## src/rtl/sccb_init_sequencer.sv

```systemverilog
// SCCB register-init sequencer: walks a ROM table, issues writes,
// inserts ms delays and retries NACKed writes.
module sccb_init_sequencer #(
    parameter int AW        = 8,
    parameter int MS_CYCLES = 24000,
    parameter int MAX_RETRY = 3
) (
    input  logic          clk,
    input  logic          reset_n,
    input  logic          start,
    output logic          done,
    output logic          error,
    output logic [AW-1:0] rom_addr,
    input  logic [15:0]   rom_data,
    output logic          wr_req,
    output logic [7:0]    wr_reg,
    output logic [7:0]    wr_data,
    input  logic          wr_ack,
    input  logic          wr_nack,
    output logic [AW-1:0] entry_cnt
);

    localparam int PW = (MS_CYCLES > 1) ? $clog2(MS_CYCLES) : 1;
    localparam int RW = $clog2(MAX_RETRY + 1);

    typedef enum logic [2:0] {
        S_IDLE, S_FETCH, S_DECODE, S_WRITE, S_GAP, S_DELAY, S_DONE
    } state_t;

    state_t          r_state, w_state;
    logic            r_done, w_done;
    logic            r_error, w_error;
    logic            r_wr_req, w_wr_req;
    logic [7:0]      r_wr_reg, w_wr_reg;
    logic [7:0]      r_wr_data, w_wr_data;
    logic [AW-1:0]   r_rom_addr, w_rom_addr;
    logic [AW-1:0]   r_entry_cnt, w_entry_cnt;
    logic [RW-1:0]   r_retry, w_retry;
    logic [PW-1:0]   r_pre, w_pre;
    logic [7:0]      r_ms, w_ms;

    logic w_go_idle, w_adv, w_fin, w_fin_err;
    logic w_end, w_dly, w_last;
    logic [RW-1:0] w_retry_inc;

    assign w_end       = (rom_data == 16'hFFFF);
    assign w_dly       = (rom_data[15:8] == 8'hFE);
    assign w_last      = (r_rom_addr == {AW{1'b1}});
    assign w_retry_inc = r_retry + 1'b1;

    always_comb begin
        w_state     = r_state;
        w_done      = r_done;
        w_error     = r_error;
        w_wr_req    = r_wr_req;
        w_wr_reg    = r_wr_reg;
        w_wr_data   = r_wr_data;
        w_rom_addr  = r_rom_addr;
        w_entry_cnt = r_entry_cnt;
        w_retry     = r_retry;
        w_pre       = r_pre;
        w_ms        = r_ms;
        w_go_idle   = 1'b0;
        w_adv       = 1'b0;
        w_fin       = 1'b0;
        w_fin_err   = 1'b0;

        unique case (r_state)
            S_IDLE: begin
                if (start) begin
                    w_state     = S_FETCH;
                    w_rom_addr  = '0;
                    w_entry_cnt = '0;
                    w_retry     = '0;
                end
            end
            S_FETCH: begin
                if (!start) w_go_idle = 1'b1;
                else        w_state   = S_DECODE;
            end
            S_DECODE: begin
                if (!start) begin
                    w_go_idle = 1'b1;
                end else begin
                    unique case (1'b1)
                        w_end: w_fin = 1'b1;
                        w_dly: begin
                            if (rom_data[7:0] == 8'd0) begin
                                w_adv = 1'b1;
                            end else begin
                                w_state = S_DELAY;
                                w_ms    = rom_data[7:0];
                                w_pre   = '0;
                            end
                        end
                        default: begin
                            w_wr_reg  = rom_data[15:8];
                            w_wr_data = rom_data[7:0];
                            w_wr_req  = 1'b1;
                            w_state   = S_WRITE;
                        end
                    endcase
                end
            end
            S_WRITE: begin
                // Simultaneous ack and nack counts as a failed write.
                if (wr_nack) begin
                    w_wr_req = 1'b0;
                    w_retry  = w_retry_inc;
                    if (!start) begin
                        w_go_idle = 1'b1;
                    end else if (int'(w_retry_inc) < MAX_RETRY) begin
                        w_state = S_GAP;
                    end else begin
                        w_fin     = 1'b1;
                        w_fin_err = 1'b1;
                    end
                end else if (wr_ack) begin
                    w_wr_req    = 1'b0;
                    w_entry_cnt = r_entry_cnt + 1'b1;
                    w_retry     = '0;
                    if (!start) w_go_idle = 1'b1;
                    else        w_adv     = 1'b1;
                end
            end
            S_GAP: begin
                if (!start) begin
                    w_go_idle = 1'b1;
                end else begin
                    w_wr_req = 1'b1;
                    w_state  = S_WRITE;
                end
            end
            S_DELAY: begin
                if (!start) begin
                    w_go_idle = 1'b1;
                end else if (r_pre == PW'(MS_CYCLES - 1)) begin
                    w_pre = '0;
                    if (r_ms == 8'd1) w_adv = 1'b1;
                    else              w_ms  = r_ms - 8'd1;
                end else begin
                    w_pre = r_pre + 1'b1;
                end
            end
            S_DONE: begin
                if (!start) w_go_idle = 1'b1;
            end
            default: w_go_idle = 1'b1;
        endcase

        // A table without an end marker stops at the last address.
        if (w_adv) begin
            if (w_last) begin
                w_fin = 1'b1;
            end else begin
                w_rom_addr = r_rom_addr + 1'b1;
                w_state    = S_FETCH;
            end
        end

        if (w_fin) begin
            w_state = S_DONE;
            w_done  = 1'b1;
            w_error = w_fin_err;
        end

        if (w_go_idle) begin
            w_state     = S_IDLE;
            w_done      = 1'b0;
            w_error     = 1'b0;
            w_wr_req    = 1'b0;
            w_wr_reg    = '0;
            w_wr_data   = '0;
            w_rom_addr  = '0;
            w_entry_cnt = '0;
            w_retry     = '0;
            w_pre       = '0;
            w_ms        = '0;
        end
    end

    always_ff @(posedge clk or negedge reset_n) begin
        if (!reset_n) begin
            r_state     <= S_IDLE;
            r_done      <= 1'b0;
            r_error     <= 1'b0;
            r_wr_req    <= 1'b0;
            r_wr_reg    <= '0;
            r_wr_data   <= '0;
            r_rom_addr  <= '0;
            r_entry_cnt <= '0;
            r_retry     <= '0;
            r_pre       <= '0;
            r_ms        <= '0;
        end else begin
            r_state     <= w_state;
            r_done      <= w_done;
            r_error     <= w_error;
            r_wr_req    <= w_wr_req;
            r_wr_reg    <= w_wr_reg;
            r_wr_data   <= w_wr_data;
            r_rom_addr  <= w_rom_addr;
            r_entry_cnt <= w_entry_cnt;
            r_retry     <= w_retry;
            r_pre       <= w_pre;
            r_ms        <= w_ms;
        end
    end

    assign done      = r_done;
    assign error     = r_error;
    assign wr_req    = r_wr_req;
    assign wr_reg    = r_wr_reg;
    assign wr_data   = r_wr_data;
    assign rom_addr  = r_rom_addr;
    assign entry_cnt = r_entry_cnt;

endmodule
```

## config.mk

```make
export PLATFORM = asap7
export DESIGN_NAME = sccb_init_sequencer
export DESIGN_NICKNAME = d
export VERILOG_FILES = /design/src/rtl/sccb_init_sequencer.sv
export SDC_FILE = /design/constraint.sdc
export NUM_CORES = 1
export LEC_CHECK = 0
export BUFFER_PORTS_ARGS = -buffer_cell BUFx2_ASAP7_75t_R
export CAP_MARGIN = 20
export CELL_PAD_IN_SITES_DETAIL_PLACEMENT = 0
export CELL_PAD_IN_SITES_GLOBAL_PLACEMENT = 2
export CORE_ASPECT_RATIO = 0.8
export CORE_UTILIZATION = 42
export CORNER = WC
export DETAILED_ROUTE_END_ITERATION = 8
export PLACE_DENSITY_LB_ADDON = 0.1
export SKIP_CTS_REPAIR_TIMING = 1
export SLEW_MARGIN = 10
export SYNTH_ARGS = -nofsm -noshare
export SYNTH_HDL_FRONTEND = slang
export SYNTH_SLANG_ARGS = --single-unit
```

## constraint.sdc

```tcl
# times in ps, capacitances in fF
create_clock -name clk -period 1110 [get_ports clk]
set_input_delay 55.5 -clock clk [delete_from_list [all_inputs] [get_ports clk]]
set_output_delay 55.5 -clock clk [all_outputs]
set_load 2 [all_outputs]
```

Word-level counts from Yosys, hierarchy flattened
Cells that the tools add are included.
Widths: inputs -> output; s select.
{"block": "word_totals", "reg_bits": 63, "latch_bits": 0, "mem_bits_rw": 0, "romBits": 0, "in_bits": 21, "word_cells": 143, "memories": 0}
{"block": "op_classes", "n_addsub": 5, "n_mul": 0, "div_mod_pow": 0, "order_cmp": 1, "n_eq_ne": 24, "shifts": 0, "muxes": 86, "bitwise_logic": 0, "n_reduce_logical": 16}
{"operator": "$mux 8", "count": 24}
{"operator": "$mux 15", "count": 6}
{"operator": "$mux 3", "count": 12}
{"operator": "$ne 3x3->1 const B", "count": 11}
{"operator": "$pmux 8 s2", "count": 2}
{"operator": "$mux 1", "count": 30}
{"operator": "$pmux 15 s2", "count": 1}
{"operator": "$add 8x1->8 const B", "count": 2}
{"operator": "$eq 16x16->1 const B", "count": 1}
{"operator": "$eq 8x8->1 const B", "count": 2}
{"operator": "$add 15x1->15 const B", "count": 1}
{"operator": "$eq 15x15->1 const B", "count": 1}
{"operator": "$pmux 3 s5", "count": 1}
{"operator": "$reduce_and 5->1", "count": 2}
{"operator": "$eq 3x3->1 const B", "count": 3}
{"operator": "$pmux 1 s3", "count": 3}
{"operator": "$eq 8x1->1 const B", "count": 1}
{"operator": "$logic_not 8->1", "count": 1}
{"operator": "$mux 2", "count": 4}
{"operator": "$sub 8x1->8 const B", "count": 1}
{"operator": "$reduce_and 7->1", "count": 1}
{"operator": "$eq 3x2->1 const B", "count": 2}
{"operator": "$pmux 3 s2", "count": 1}
{"operator": "$reduce_and 3->1", "count": 2}
{"operator": "14 further kinds", "count": 17}

Logic depth before layout (Yosys ltp)
Gate-level depths: netlist (run 1).
{"block": "logic_depth", "word_depth": 10, "mapped_depth": 10}

Worst setup path before layout (run 1)
OpenSTA, ideal clock, no wires.
{"block": "synth_path", "path_kind": "register to register", "start": "register r_state[0]", "end": "register r_rom_addr[7] (netlist: rom_addr[7])", "setup_ps": 34.1, "t_arrival_ps": 502.7, "path_slack_ps": 573.2, "stages_incl_launch_ff": 10, "n_path_buf": 2, "synth_period_minus_slack_ps": 536.8, "cell_sequence": "DFFASRHQNx1 > INVx2 > AND3x1 > BUFx3 > AND5x1 > AO32x1 > AO21x2 > BUFx3 > AND4x1 > OA21x2"}
{"block": "synth_via", "elab_chain_len": 5}
{"item": "start, declared", "line_no": "30", "rtl": "state_t r_state, w_state;"}
{"item": "start signal, assigned", "line_no": "196", "rtl": "r_state <= w_state;"}
{"item": "parallel branches: the longest is 4 deep, another holds $reduce_or 5->1"}
{"item": "$mux 8 *", "line_no": "167", "rtl": "if (w_go_idle) begin"}
{"item": "net w_rom_addr[7]", "line_no": "36", "rtl": "logic [AW-1:0] r_rom_addr, w_rom_addr;"}
{"item": "end signal, assigned", "line_no": "202", "rtl": "r_rom_addr <= w_rom_addr;"}
{"item": "end, declared", "line_no": "36"}
Mark *: on every way through the listed nets, which the timed path passes.
A chain may end at the register's enable or synchronous reset.

Worst setup path in the final report (run 1)
{"block": "layout_path", "start": "register r_state[0]", "end": "register r_ms[7]"}
{"block": "layout_via", "elab_chain_len": 5}
{"item": "$eq 3x3->1, or another cell as far along", "line_no": "68", "rtl": "unique case (r_state)"}
{"item": "$reduce_or 5->1 (no line)"}
{"item": "$pmux 1 s3", "line_no": "68"}
{"item": "$ne 3x3->1 (no line) or $reduce_bool 3->1 (tied branches)"}
{"item": "$reduce_and 7->1 (no line)"}
{"item": "end signal, assigned", "line_no": "206", "rtl": "r_ms <= w_ms;"}
{"item": "end, declared", "line_no": "40", "rtl": "logic [7:0] r_ms, w_ms;"}
Several ways; a longest one is shown, not always the timed one.

==> run_results.csv, run 1 <==
group,metric,value,unit
finish,drive_gt1_frac,0.3039,
floorplanning,die_area,186.6,sq um
finish,fill_cells,750,
sta,finalMaxSlewViolations,0,
floorplanning,ios,56,
sta,min_period_over_period,0.6175,
yosys,syn_inst,436,
cts,numCtsBuffers,9,
pwr,ir_drop,0.8656,mV
setup_path,cp_data_required_time,1171,ps
finish,finalNonFillerCells,642,
setup_path,cpPeakStageDelay,165,ps
cts,htree_levels,3,
cts,cts.path.max_buffers,2,
yosys,ys_async_sr_fraction,1.000,
place,place.gp.congestion,0.5664,
floorplanning,coreArea,133.0,sq um
yosys,synth_top_area_frac,0.4189,
finish,regMostFlops,"r_pre",
yosys,synth_cell_types,31,
route,postRouteAntennaNets,0,
cts,insertion_delay,92,ps
pwr,static-leakage-power,0.7334,uW
setup_path,cp_slowest_cell,"DFFASRHQNx1",
yosys,synthTopCellsByCount,"DFFASRHQNx1 (63), INVx1 (55), AO21x1 (53)",
global_routing,grt_usage,0.07864,
sta,worst_pin_slew,213.9,ps
yosys,synth_area,57.01,sq um
finish,largest_register_ffs,15,
yosys,synthTopCellsByArea,"DFFASRHQNx1 (42%), AO21x1 (8.1%), AND3x1 (5.7%)",
sta,rsz0062_at_grt,"no",
setup_path,critPathCaptureType,"flop",
setup_path,start_kind,"flop",
min_path,hold_class,"primary input to asynchronous set/reset pin",
place,dp_hpwl,853.7,microns
sta,fin_crit,685.5,ps
cts,cts_root_buf,"BUFx4",
route,drt-pass1-iter-count,3,
setup_path,crit_fanout,16,
route,remaining_drc_errors,0,
sta,setup_violations,0,
place,place_inst,608,
sta,hold_viol,1,
sta,skew,6.068,ps
floorplanning,die_w,15.03,microns
global_routing,grt_max_degree,33,
pwr,cellPowerDensity,3020,nW/um^2
yosys,yosys_warnings,1,
finish,antenna-diode-count,0,
yosys,ys_seq_elements,63,
yosys,syn_avg_cell_area,0.1308,sq um
setup_path,cp_data_arrival_time,746,ps
route,routedWlPerCell,1.850,microns
yosys,synth_ff_type,"DFFASRHQNx1",
floorplanning,num_rows,38,
yosys,yosysTopAreaCell,"DFFASRHQNx1",
floorplanning,dieHeight,12.42,microns
yosys,yosysMostFrequentCell,"DFFASRHQNx1",
finish,area_growth_syn_to_layout,19.16,%
global_routing,grt_pass1_vias,3927,
flow_run,cap_violations,0,
cts,cts_tree,"built",
outcome,outcome,"finished with violations",
sta,tns,0,ps
place,port-buffer-count,55,
route,via_per_inst,6.751,
route,drt_iter0_drc,134,
setup_path,crit_type,"flop to flop",
global_routing,grt_pass1_wl,1883,microns
outcome,violations,"hold timing",
floorplanning,initial_core_util,0.4287,
route,vias,4334,
sta,worst_hold_slack,-1.777,ps
route,drt_wl_total,1188,microns
setup_path,worstPathCellList,"INVx2 > AND3x1 > NAND2x1 > NOR2x1 > AOI21x1 > OR2x2 > AOI21x1",
setup_path,cp_common_cell,"AOI21x1",
sta,slew_headroom,0.3316,
sta,max_freq,1459,MHz
yosys,synth_seq_area_share,0.4189,
finish,nets,582,
global_routing,grt_overflow,0,
cts,cts.sinks,63,
cts,clkTransAtPathRegs,33,ps
cells in the final DEF, fill, tap and decap left out, types with 9 or more instances in the layout:
| cell type | count |
|---|---|
| OAI21x1 | 19 |
| NOR2x1 | 17 |
| BUFx4 | 9 |
| AO21x1 | 53 |
| NAND2x1 | 14 |
| OR3x1 | 22 |
| OR2x2 | 10 |
| TIEHIx1 | 63 |
| AND2x2 | 30 |
| BUFx2 | 74 |
| AND3x1 | 37 |
| AOI21x1 | 14 |
| OA21x2 | 24 |
| DFFASRHQNx1 | 63 |
| INVx1 | 55 |
critical path, delay by kind of cell (launching register included):
family,cells,cell delay (ps)
compound gates,2,109
buf+inv,1,59
flops,1,165
simple gates,4,317
stage by stage:
stage                       util  power, uW  setup slack [ps]  area, sq um  hold WS [ps]
after floorplan                -      143.2             573.2        59.72         27.25
after global placement    0.4842      157.1             447.8        64.39         83.26
after detailed placement  0.4842      157.2             428.2        64.39         85.17
after CTS                 0.5010      205.5             426.2        66.62        -21.99
after global routing      0.5109      213.8             393.7        67.93         2.244
final                     0.5109      205.2             424.5        67.93        -1.777
cell families (layout without fill, tap and decap cells):
logic type,after synthesis,in the layout,synth area share
xor gates and xnor gates,5,5,0.01407
other,1,63,0.0007673
DFF,63,63,0.4189
and+or+nand+nor,153,153,0.2458
buffers and inverters,80,148,0.07442
AOI/OAI and AO/OA,134,134,0.2460
final timing paths:
kind / cells after the start / endpoint / startpoint / slack (ps)
max: 7 / r_ms[7] / r_state[0] / 425
min: 2 / wr_reg[2] / reset_n / -2
max reg2reg: 7 / r_ms[7] / r_state[0] / 425
min reg2reg: 1 / r_pre[5] / r_pre[5] / 85
max in group asynchronous: 3 / wr_req / reset_n / 915
min in group clk: 3 / wr_reg[2] / rom_data[10] / 17
final cells by class:
cell class / count / area [sq um] / area share
Clock buffer: 16 / 2.231 / 0.03284
Sequential cell: 63 / 23.88 / 0.3516
Inverter: 57 / 2.522 / 0.03713
Multi-Input combinational cell: 292 / 28.84 / 0.4246
Tap cell: 76 / 2.216 / 0.03263
Tie cell: 63 / 2.756 / 0.04057
Timing Repair Buffer: 75 / 5.482 / 0.08070
per-layer routing:
| metal | up-vias | GRT usage | routed length (microns) | part of all wire |
|---|---|---|---|---|
| M7 | - | 0 | 0 | 0 |
| M6 | 0 | 0 | 0 | 0 |
| M5 | 0 | 0.02602 | 46 | 0.039 |
| M4 | 51 | 0.02763 | 91 | 0.077 |
| M3 | 220 | 0.1448 | 541 | 0.46 |
| M2 | 2372 | 0.1895 | 509 | 0.43 |
| M1 | 1691 | - | - | - |
report_power, final:
| part | internal (uW) | switching, uW | total, uW | leakage (uW) |
|---|---|---|---|---|
| clock | 29.6 | 18.3 | 47.9 | 0.0408 |
| combinational | 44.3 | 50.0 | 94.9 | 0.572 |
| sequential | 50.0 | 12.2 | 62.4 | 0.121 |
| total | 124 | 80.5 | 205 | 0.733 |
No activity file was read; power rests on OpenSTA's default activity.
==> inputs of run 2 (changes only) <==
--- a/config.mk
+++ b/config.mk
@@ -5,12 +5,13 @@
 export SDC_FILE = /design/constraint.sdc
 export NUM_CORES = 1
 export LEC_CHECK = 0
+export ABC_AREA = 1
 export BUFFER_PORTS_ARGS = -buffer_cell BUFx2_ASAP7_75t_R
 export CAP_MARGIN = 20
 export CELL_PAD_IN_SITES_DETAIL_PLACEMENT = 0
 export CELL_PAD_IN_SITES_GLOBAL_PLACEMENT = 2
 export CORE_ASPECT_RATIO = 0.8
-export CORE_UTILIZATION = 42
+export CORE_UTILIZATION = 39
 export CORNER = WC
 export DETAILED_ROUTE_END_ITERATION = 8
 export PLACE_DENSITY_LB_ADDON = 0.1
==> constraint.sdc (replaced) <==
# times in ps, capacitances in fF
create_clock -name clk -period 690 [get_ports clk]
set_input_delay 34.5 -clock clk [delete_from_list [all_inputs] [get_ports clk]]
set_output_delay 34.5 -clock clk [all_outputs]
set_load 2 [all_outputs]
==> run 2 against run 1 <==
Effect of this change: the flow now finishes without violations; hold slack better by 6.2 ps; die area up 16%; via count increased by 3.2%; clock skew increased by 0.56 ps; register-to-register slack got worse by 310 ps; wire length up 3.4%; critical path type unchanged; largest cell class unchanged.
==> run_results.csv, run 2 <==
group,metric,value,unit
outcome,outcome,"finished clean",
min_path,hold_class,"primary input to asynchronous set/reset pin",
floorplanning,ios,56,
pwr,static-leakage-power,0.7745,uW
floorplanning,initial_core_util,0.4016,
yosys,yosysTopAreaCell,"DFFASRHQNx1",
setup_path,cp_common_cell,"NAND2x2",
sta,max_freq,1743,MHz
setup_path,crit_fanout,22,
setup_path,worstPathCellList,"AND2x4 > NAND2x2 > NAND2x2 > OA22x2 > INVx2 > AOI21x1 > BUFx5 > INVx1 > OA21x2 > NOR2x1",
sta,worst_pin_slew,156.9,ps
place,dp_hpwl,921.5,microns
cts,clkTransAtPathRegs,31,ps
yosys,syn_inst,482,
global_routing,grt_pass1_vias,4010,
place,port-buffer-count,55,
global_routing,gr-usage-m4,0.02782,
setup_path,rr_startpoint,"r_state[1]",
global_routing,top_usage_layer,"M2",
route,vias,4471,
cts,cts_root_buf,"BUFx4",
floorplanning,die_area,216.4,sq um
sta,slew_headroom,0.5096,
pwr,ir_drop,1.514,mV
finish,regMostFlops,"r_pre",
pwr,cellPowerDensity,4484,nW/um^2
sta,tns,0,ps
cts,cts.path.max_buffers,2,
cts,numCtsBuffers,9,
cts,cts_tree,"built",
finish,finalNonFillerCells,714,
global_routing,grt_overflow,0,
finish,nets,648,
setup_path,cpPeakStageDelay,144,ps
yosys,synthTopCellsByArea,"DFFASRHQNx1 (38%), OAI21x1 (9.1%), NAND2x1 (8.6%)",
finish,final_cell_mix,"BUFx2 (86), INVx1 (81), DFFASRHQNx1 (63), TIEHIx1 (63), NAND2x1 (62)",
setup_path,cp_data_required_time,751,ps
setup_path,r2r.worst_path.cells,10,
pwr,p_int,187.2,uW
pwr,clkPwrFrac,0.207,
yosys,yosysMostFrequentCell,"INVx1",
global_routing,use_m2,0.1771,
yosys,ys_async_sr_fraction,1.000,
global_routing,grt_usage,0.07138,
route,via_per_inst,6.262,
finish,area_growth_syn_to_layout,18.89,%
pwr,p_switching,147.4,uW
yosys,synthTopCellsByCount,"INVx1 (81), DFFASRHQNx1 (63), NAND2x1 (62)",
route,remaining_drc_errors,0,
floorplanning,die_w,16.20,microns
yosys,synth_cell_types,33,
global_routing,grt_pass1_wl,1987,microns
setup_path,critPathCaptureType,"flop",
sta,min_period_over_period,0.8314,
yosys,synth_ff_type,"DFFASRHQNx1",
route,drt-pass1-iter-count,2,
yosys,yosys_warnings,1,
route,postRouteAntennaNets,0,
yosys,ys_seq_elements,63,
cts,cts.sinks,63,
yosys,synth_area,62.90,sq um
cts,htree_levels,3,
setup_path,cp_data_arrival_time,635,ps
sta,finalMaxSlewViolations,0,
yosys,synth_seq_area_share,0.3797,
route,drt_wl_total,1228,microns
setup_path,crit_type,"flop to flop",
route,drt_iter0_drc,101,
floorplanning,num_rows,41,
pwr,combPwrFrac,0.496,
floorplanning,dieHeight,13.36,microns
yosys,synth_top_area_frac,0.3797,
cts,insertion_delay,92,ps
setup_path,cp-startpoint,"r_state[1]",
sta,hold_viol,0,
place,place.gp.congestion,0.5377,
flow_run,cap_violations,0,
finish,antenna-diode-count,0,
pwr,switching_share,0.4395,
sta,setup_violations,0,
floorplanning,coreArea,156.6,sq um
pwr,seqPwrFrac,0.297,
global_routing,use_m3,0.1296,
place,place_inst,672,
finish,final_common_cell,"BUFx2",
sta,rsz0062_at_grt,"no",
sta,fin_crit,573.7,ps
global_routing,grt_max_degree,43,
setup_path,cp_slowest_cell,"DFFASRHQNx1",
finish,largest_register_ffs,15,
sta,skew,6.624,ps
finish,drive_gt1_frac,0.2642,
route,routedWlPerCell,1.720,microns
yosys,syn_avg_cell_area,0.1305,sq um
setup_path,start_kind,"flop",
## run 2: cell count changes in the layout (fill, tap and decap cells not counted), moves of 20 or more
cell | before | now
NOR2x1 | 17 | 43
AO21x1 | 53 | 29
NAND2x1 | 14 | 62
AND3x1 | 37 | 17
OAI21x1 | 19 | 49
INVx1 | 55 | 81
## run 2: worst max-delay path, delay by kind of cell, from the launching register on
family	cells	cell delay, ps
flip-flops	1	144
buffers and inverters	3	135
AO/OA/AOI/OAI	3	140
AND/OR/NAND/NOR	4	118
## run 2: logic make-up after synthesis
family / after synthesis / synth area share
xor gates and xnor gates: 17 / 0.04335
DFF: 63 / 0.3797
other: 1 / 0.0006954
AOI/OAI and AO/OA: 130 / 0.2327
and+or+nand+nor: 173 / 0.2608
buffers and inverters: 98 / 0.08275
## run 2: cell type report
class,count,area (sq um)
Tap cell,82,2.391
Clock buffer,15,1.852
Timing Repair Buffer,86,6.328
Multi-Input combinational cell,320,33.77
Clock inverter,1,0.07290
Tie cell,63,2.756
Sequential cell,63,23.88
Inverter,84,3.732
Fill cell,851,81.84
## run 2: path summary, 6_finish.rpt
check / to / slack (ps)
worst min register to register: error / 84
worst max-delay path: r_pre[1] / 116
max in group asynchronous: wr_reg[5] / 526
worst max register to register: r_pre[1] / 116
worst min-delay path: r_retry[0] / 4
min in group clk: wr_data[3] / 8
## run 2: through the flow
stage / power (uW) / hold WS [ps] / util / worst slack [ps] / cell area [sq um]
floorplan: 243.5 / 6.252 / - / 198.5 / 65.61
global placement: 266.2 / 75.00 / 0.4531 / 131.4 / 70.96
detailed placement: 266.9 / 74.82 / 0.4531 / 121.9 / 70.96
CTS: 336.9 / -29.84 / 0.4654 / 118.1 / 72.89
global route: 352.1 / 0.1436 / 0.4775 / 93.55 / 74.78
finish: 335.4 / 4.377 / 0.4775 / 116.3 / 74.78
## run 2: power by group through the flow
stage | logic [uW] | clock network [uW] | registers (uW)
after floorplan | 146 | 0 | 97.8
after global placement | 165 | 0 | 101
after detailed placement | 166 | 0 | 101
after CTS | 166 | 71.4 | 99.6
after global routing | 177 | 74.0 | 101
final | 166 | 69.3 | 99.6
## run 2: layer usage
layer | wire, microns | vias to the layer above
M1 | - | 1775
M2 | 552 | 2487
M3 | 554 | 181
M4 | 89 | 28
M5 | 32 | 0
M6 | 0 | 0
M7 | 0 | -
==> inputs of run 3 (changes only) <==
--- a/config.mk
+++ b/config.mk
@@ -5,13 +5,13 @@
 export SDC_FILE = /design/constraint.sdc
 export NUM_CORES = 1
 export LEC_CHECK = 0
-export ABC_AREA = 1
+export ABC_AREA = 0
 export BUFFER_PORTS_ARGS = -buffer_cell BUFx2_ASAP7_75t_R
 export CAP_MARGIN = 20
 export CELL_PAD_IN_SITES_DETAIL_PLACEMENT = 0
 export CELL_PAD_IN_SITES_GLOBAL_PLACEMENT = 2
 export CORE_ASPECT_RATIO = 0.8
-export CORE_UTILIZATION = 39
+export CORE_UTILIZATION = 35
 export CORNER = WC
 export DETAILED_ROUTE_END_ITERATION = 8
 export PLACE_DENSITY_LB_ADDON = 0.1
==> constraint.sdc (replaced) <==
# times in ps, capacitances in fF
create_clock -name clk -period 520 [get_ports clk]
set_input_delay 26 -clock clk [delete_from_list [all_inputs] [get_ports clk]]
set_output_delay 26 -clock clk [all_outputs]
set_load 2 [all_outputs]
==> run 3 against run 2 <==
Effect of this change: register-to-register slack worse by 95 ps; total power up 35%; hold slack worse by 1.7 ps; setup slack worse by 95 ps; critical path depth down 3; fmax up 15%; via count up 4.6%; clock skew down 0.75 ps; flip-flop and latch count unchanged; utilization down 1.9 points; design area down 3.6%; clock-buffer cell count down 1; critical endpoint is now entry_cnt[7]; highest routed layer unchanged.
==> run_results.csv, run 3 (synthesis results as in run 1) <==
group,metric,value,unit
outcome,outcome,"finished clean",
finish,fill_cells,894,
floorplanning,die_area,218.2,sq um
global_routing,use_m3,0.1298,
sta,fin_crit,498.9,ps
pwr,ir_drop,1.793,mV
cts,cts.sinks,63,
place,port-buffer-count,55,
sta,tns,0,ps
sta,max_freq,2004,MHz
pwr,p_switching,180.0,uW
finish,largest_register_ffs,15,
route,drt-pass1-iter-count,3,
finish,final_cell_mix,"BUFx2 (120), DFFASRHQNx1 (63), TIEHIx1 (63)",
pwr,cellPowerDensity,6261,nW/um^2
cts,cts_tree,"built",
route,via_per_inst,6.661,
finish,stdcell_area,72.11,sq um
sta,skew,5.869,ps
cts,insertion_delay,91,ps
route,vias,4676,
sta,setup_violations,0,
cts,htree_levels,3,
sta,finalMaxSlewViolations,0,
floorplanning,die_w,16.27,microns
setup_path,cp_data_required_time,581,ps
pwr,combPwrFrac,0.527,
cts,cts.path.max_buffers,2,
pwr,clkPwrFrac,0.207,
route,routedWlPerCell,1.896,microns
floorplanning,coreArea,157.2,sq um
floorplanning,ios,56,
global_routing,top_usage_layer,"M2",
route,drt_wl_total,1331,microns
route,postRouteAntennaNets,0,
flow_run,cap_violations,0,
global_routing,grt_pass1_wl,2024,microns
floorplanning,dieHeight,13.41,microns
global_routing,use_m2,0.1794,
sta,rsz0062_at_grt,"no",
floorplanning,initial_core_util,0.3626,
global_routing,grt_max_degree,42,
cts,clkTransAtPathRegs,32,ps
global_routing,gr-usage-m4,0.02371,
global_routing,grt_pass1_vias,4111,
setup_path,critPathCaptureType,"flop",
pwr,switching_share,0.3988,
global_routing,grt_overflow,0,
sta,hold_viol,0,
route,remaining_drc_errors,0,
sta,worst_hold_slack,2.720,ps
setup_path,cp_slowest_cell,"DFFASRHQNx1",
pwr,seqPwrFrac,0.266,
sta,worst_pin_slew,116.1,ps
setup_path,cp_data_arrival_time,560,ps
setup_path,start_kind,"flop",
place,place.gp.congestion,0.5682,
pwr,p_int,270.7,uW
floorplanning,num_rows,41,
finish,drive_gt1_frac,0.3645,
setup_path,crit_fanout,12,
setup_path,cp_top_family,"simple AND/OR/NAND/NOR gates",
setup_path,worstPathCellList,"BUFx3 > NAND2x1 > AO32x1 > OR3x1 > OR4x1 > XNOR2x2 > AND2x2",
sta,min_period_over_period,0.9594,
route,drt_iter0_drc,105,
pwr,static-leakage-power,0.8060,uW
setup_path,cpPeakStageDelay,118,ps
setup_path,critPathBufInv,1,
setup_path,crit_type,"flop to flop",
place,dp_hpwl,941.1,microns
place,place_inst,649,
finish,antenna-diode-count,0,
pwr,power.total,451.5,uW
cts,numCtsBuffers,9,
global_routing,grt_usage,0.07208,
finish,final_common_cell,"BUFx2",
finish,finalNonFillerCells,702,
min_path,hold_class,"primary input to asynchronous set/reset pin",
finish,regMostFlops,"r_pre",
cts,cts_root_buf,"BUFx4",
sta,slew_headroom,0.6373,
place,place_area,67.24,sq um
finish,area_growth_syn_to_layout,26.50,%
finish,nets,637,
## run 3: worst reg2reg max path, stage delays in order (launching register included)
cell and delay [ps]:
DFFASRHQNx1 118, BUFx3 62, NAND2x1 23, AO32x1 61, OR3x1 66, OR4x1 66
XNOR2x2 45, AND2x2 28
## run 3: layout make-up
cell class,instances,area (sq um),share of cell area
Timing Repair Buffer,128,9.564,0.1326
Sequential cell,63,23.88,0.3312
Inverter,57,2.522,0.03498
Tie cell,63,2.756,0.03821
Tap cell,82,2.391,0.03316
Multi-Input combinational cell,294,29.04,0.4028
Clock inverter,1,0.07290,0.001011
Clock buffer,14,1.881,0.02608
## run 3: worst paths after layout
check	start	endpoint	slack, ps	cells after the start
max in group asynchronous	reset_n	rom_addr[6]	468	4
setup reg to reg	r_state[1]	entry_cnt[7]	21	7
hold reg to reg	r_pre[2]	r_pre[2]	83	1
hold / removal	reset_n	entry_cnt[4]	3	4
setup / recovery	r_state[1]	entry_cnt[7]	21	7
min in group clk	wr_nack	r_retry[0]	14	3
## run 3: routing by layer
metal | wire (microns) | share of wire
M2 | 590 | 0.44
M3 | 606 | 0.46
M4 | 89 | 0.067
M5 | 45 | 0.034
M6 | 0 | 0
M7 | 0 | 0
## run 3: metrics by stage
stage	setup slack [ps]	util
3_3_place_gp	-2.622	0.4277
6_report	21.10	0.4587
2_1_floorplan	-8.458	-
5_1_grt	3.516	0.4587
4_1_cts	-2.505	0.4401
3_5_place_dp	4.792	0.4277
## run 3: power by group through the flow
stage | sequential (uW) | clock (uW) | combinational (uW)
after global placement | 122 | 0 | 230
final | 120 | 93.4 | 238
after floorplan | 125 | 0 | 180
after detailed placement | 122 | 0 | 229
after global routing | 122 | 99.7 | 251
after CTS | 120 | 95.8 | 231
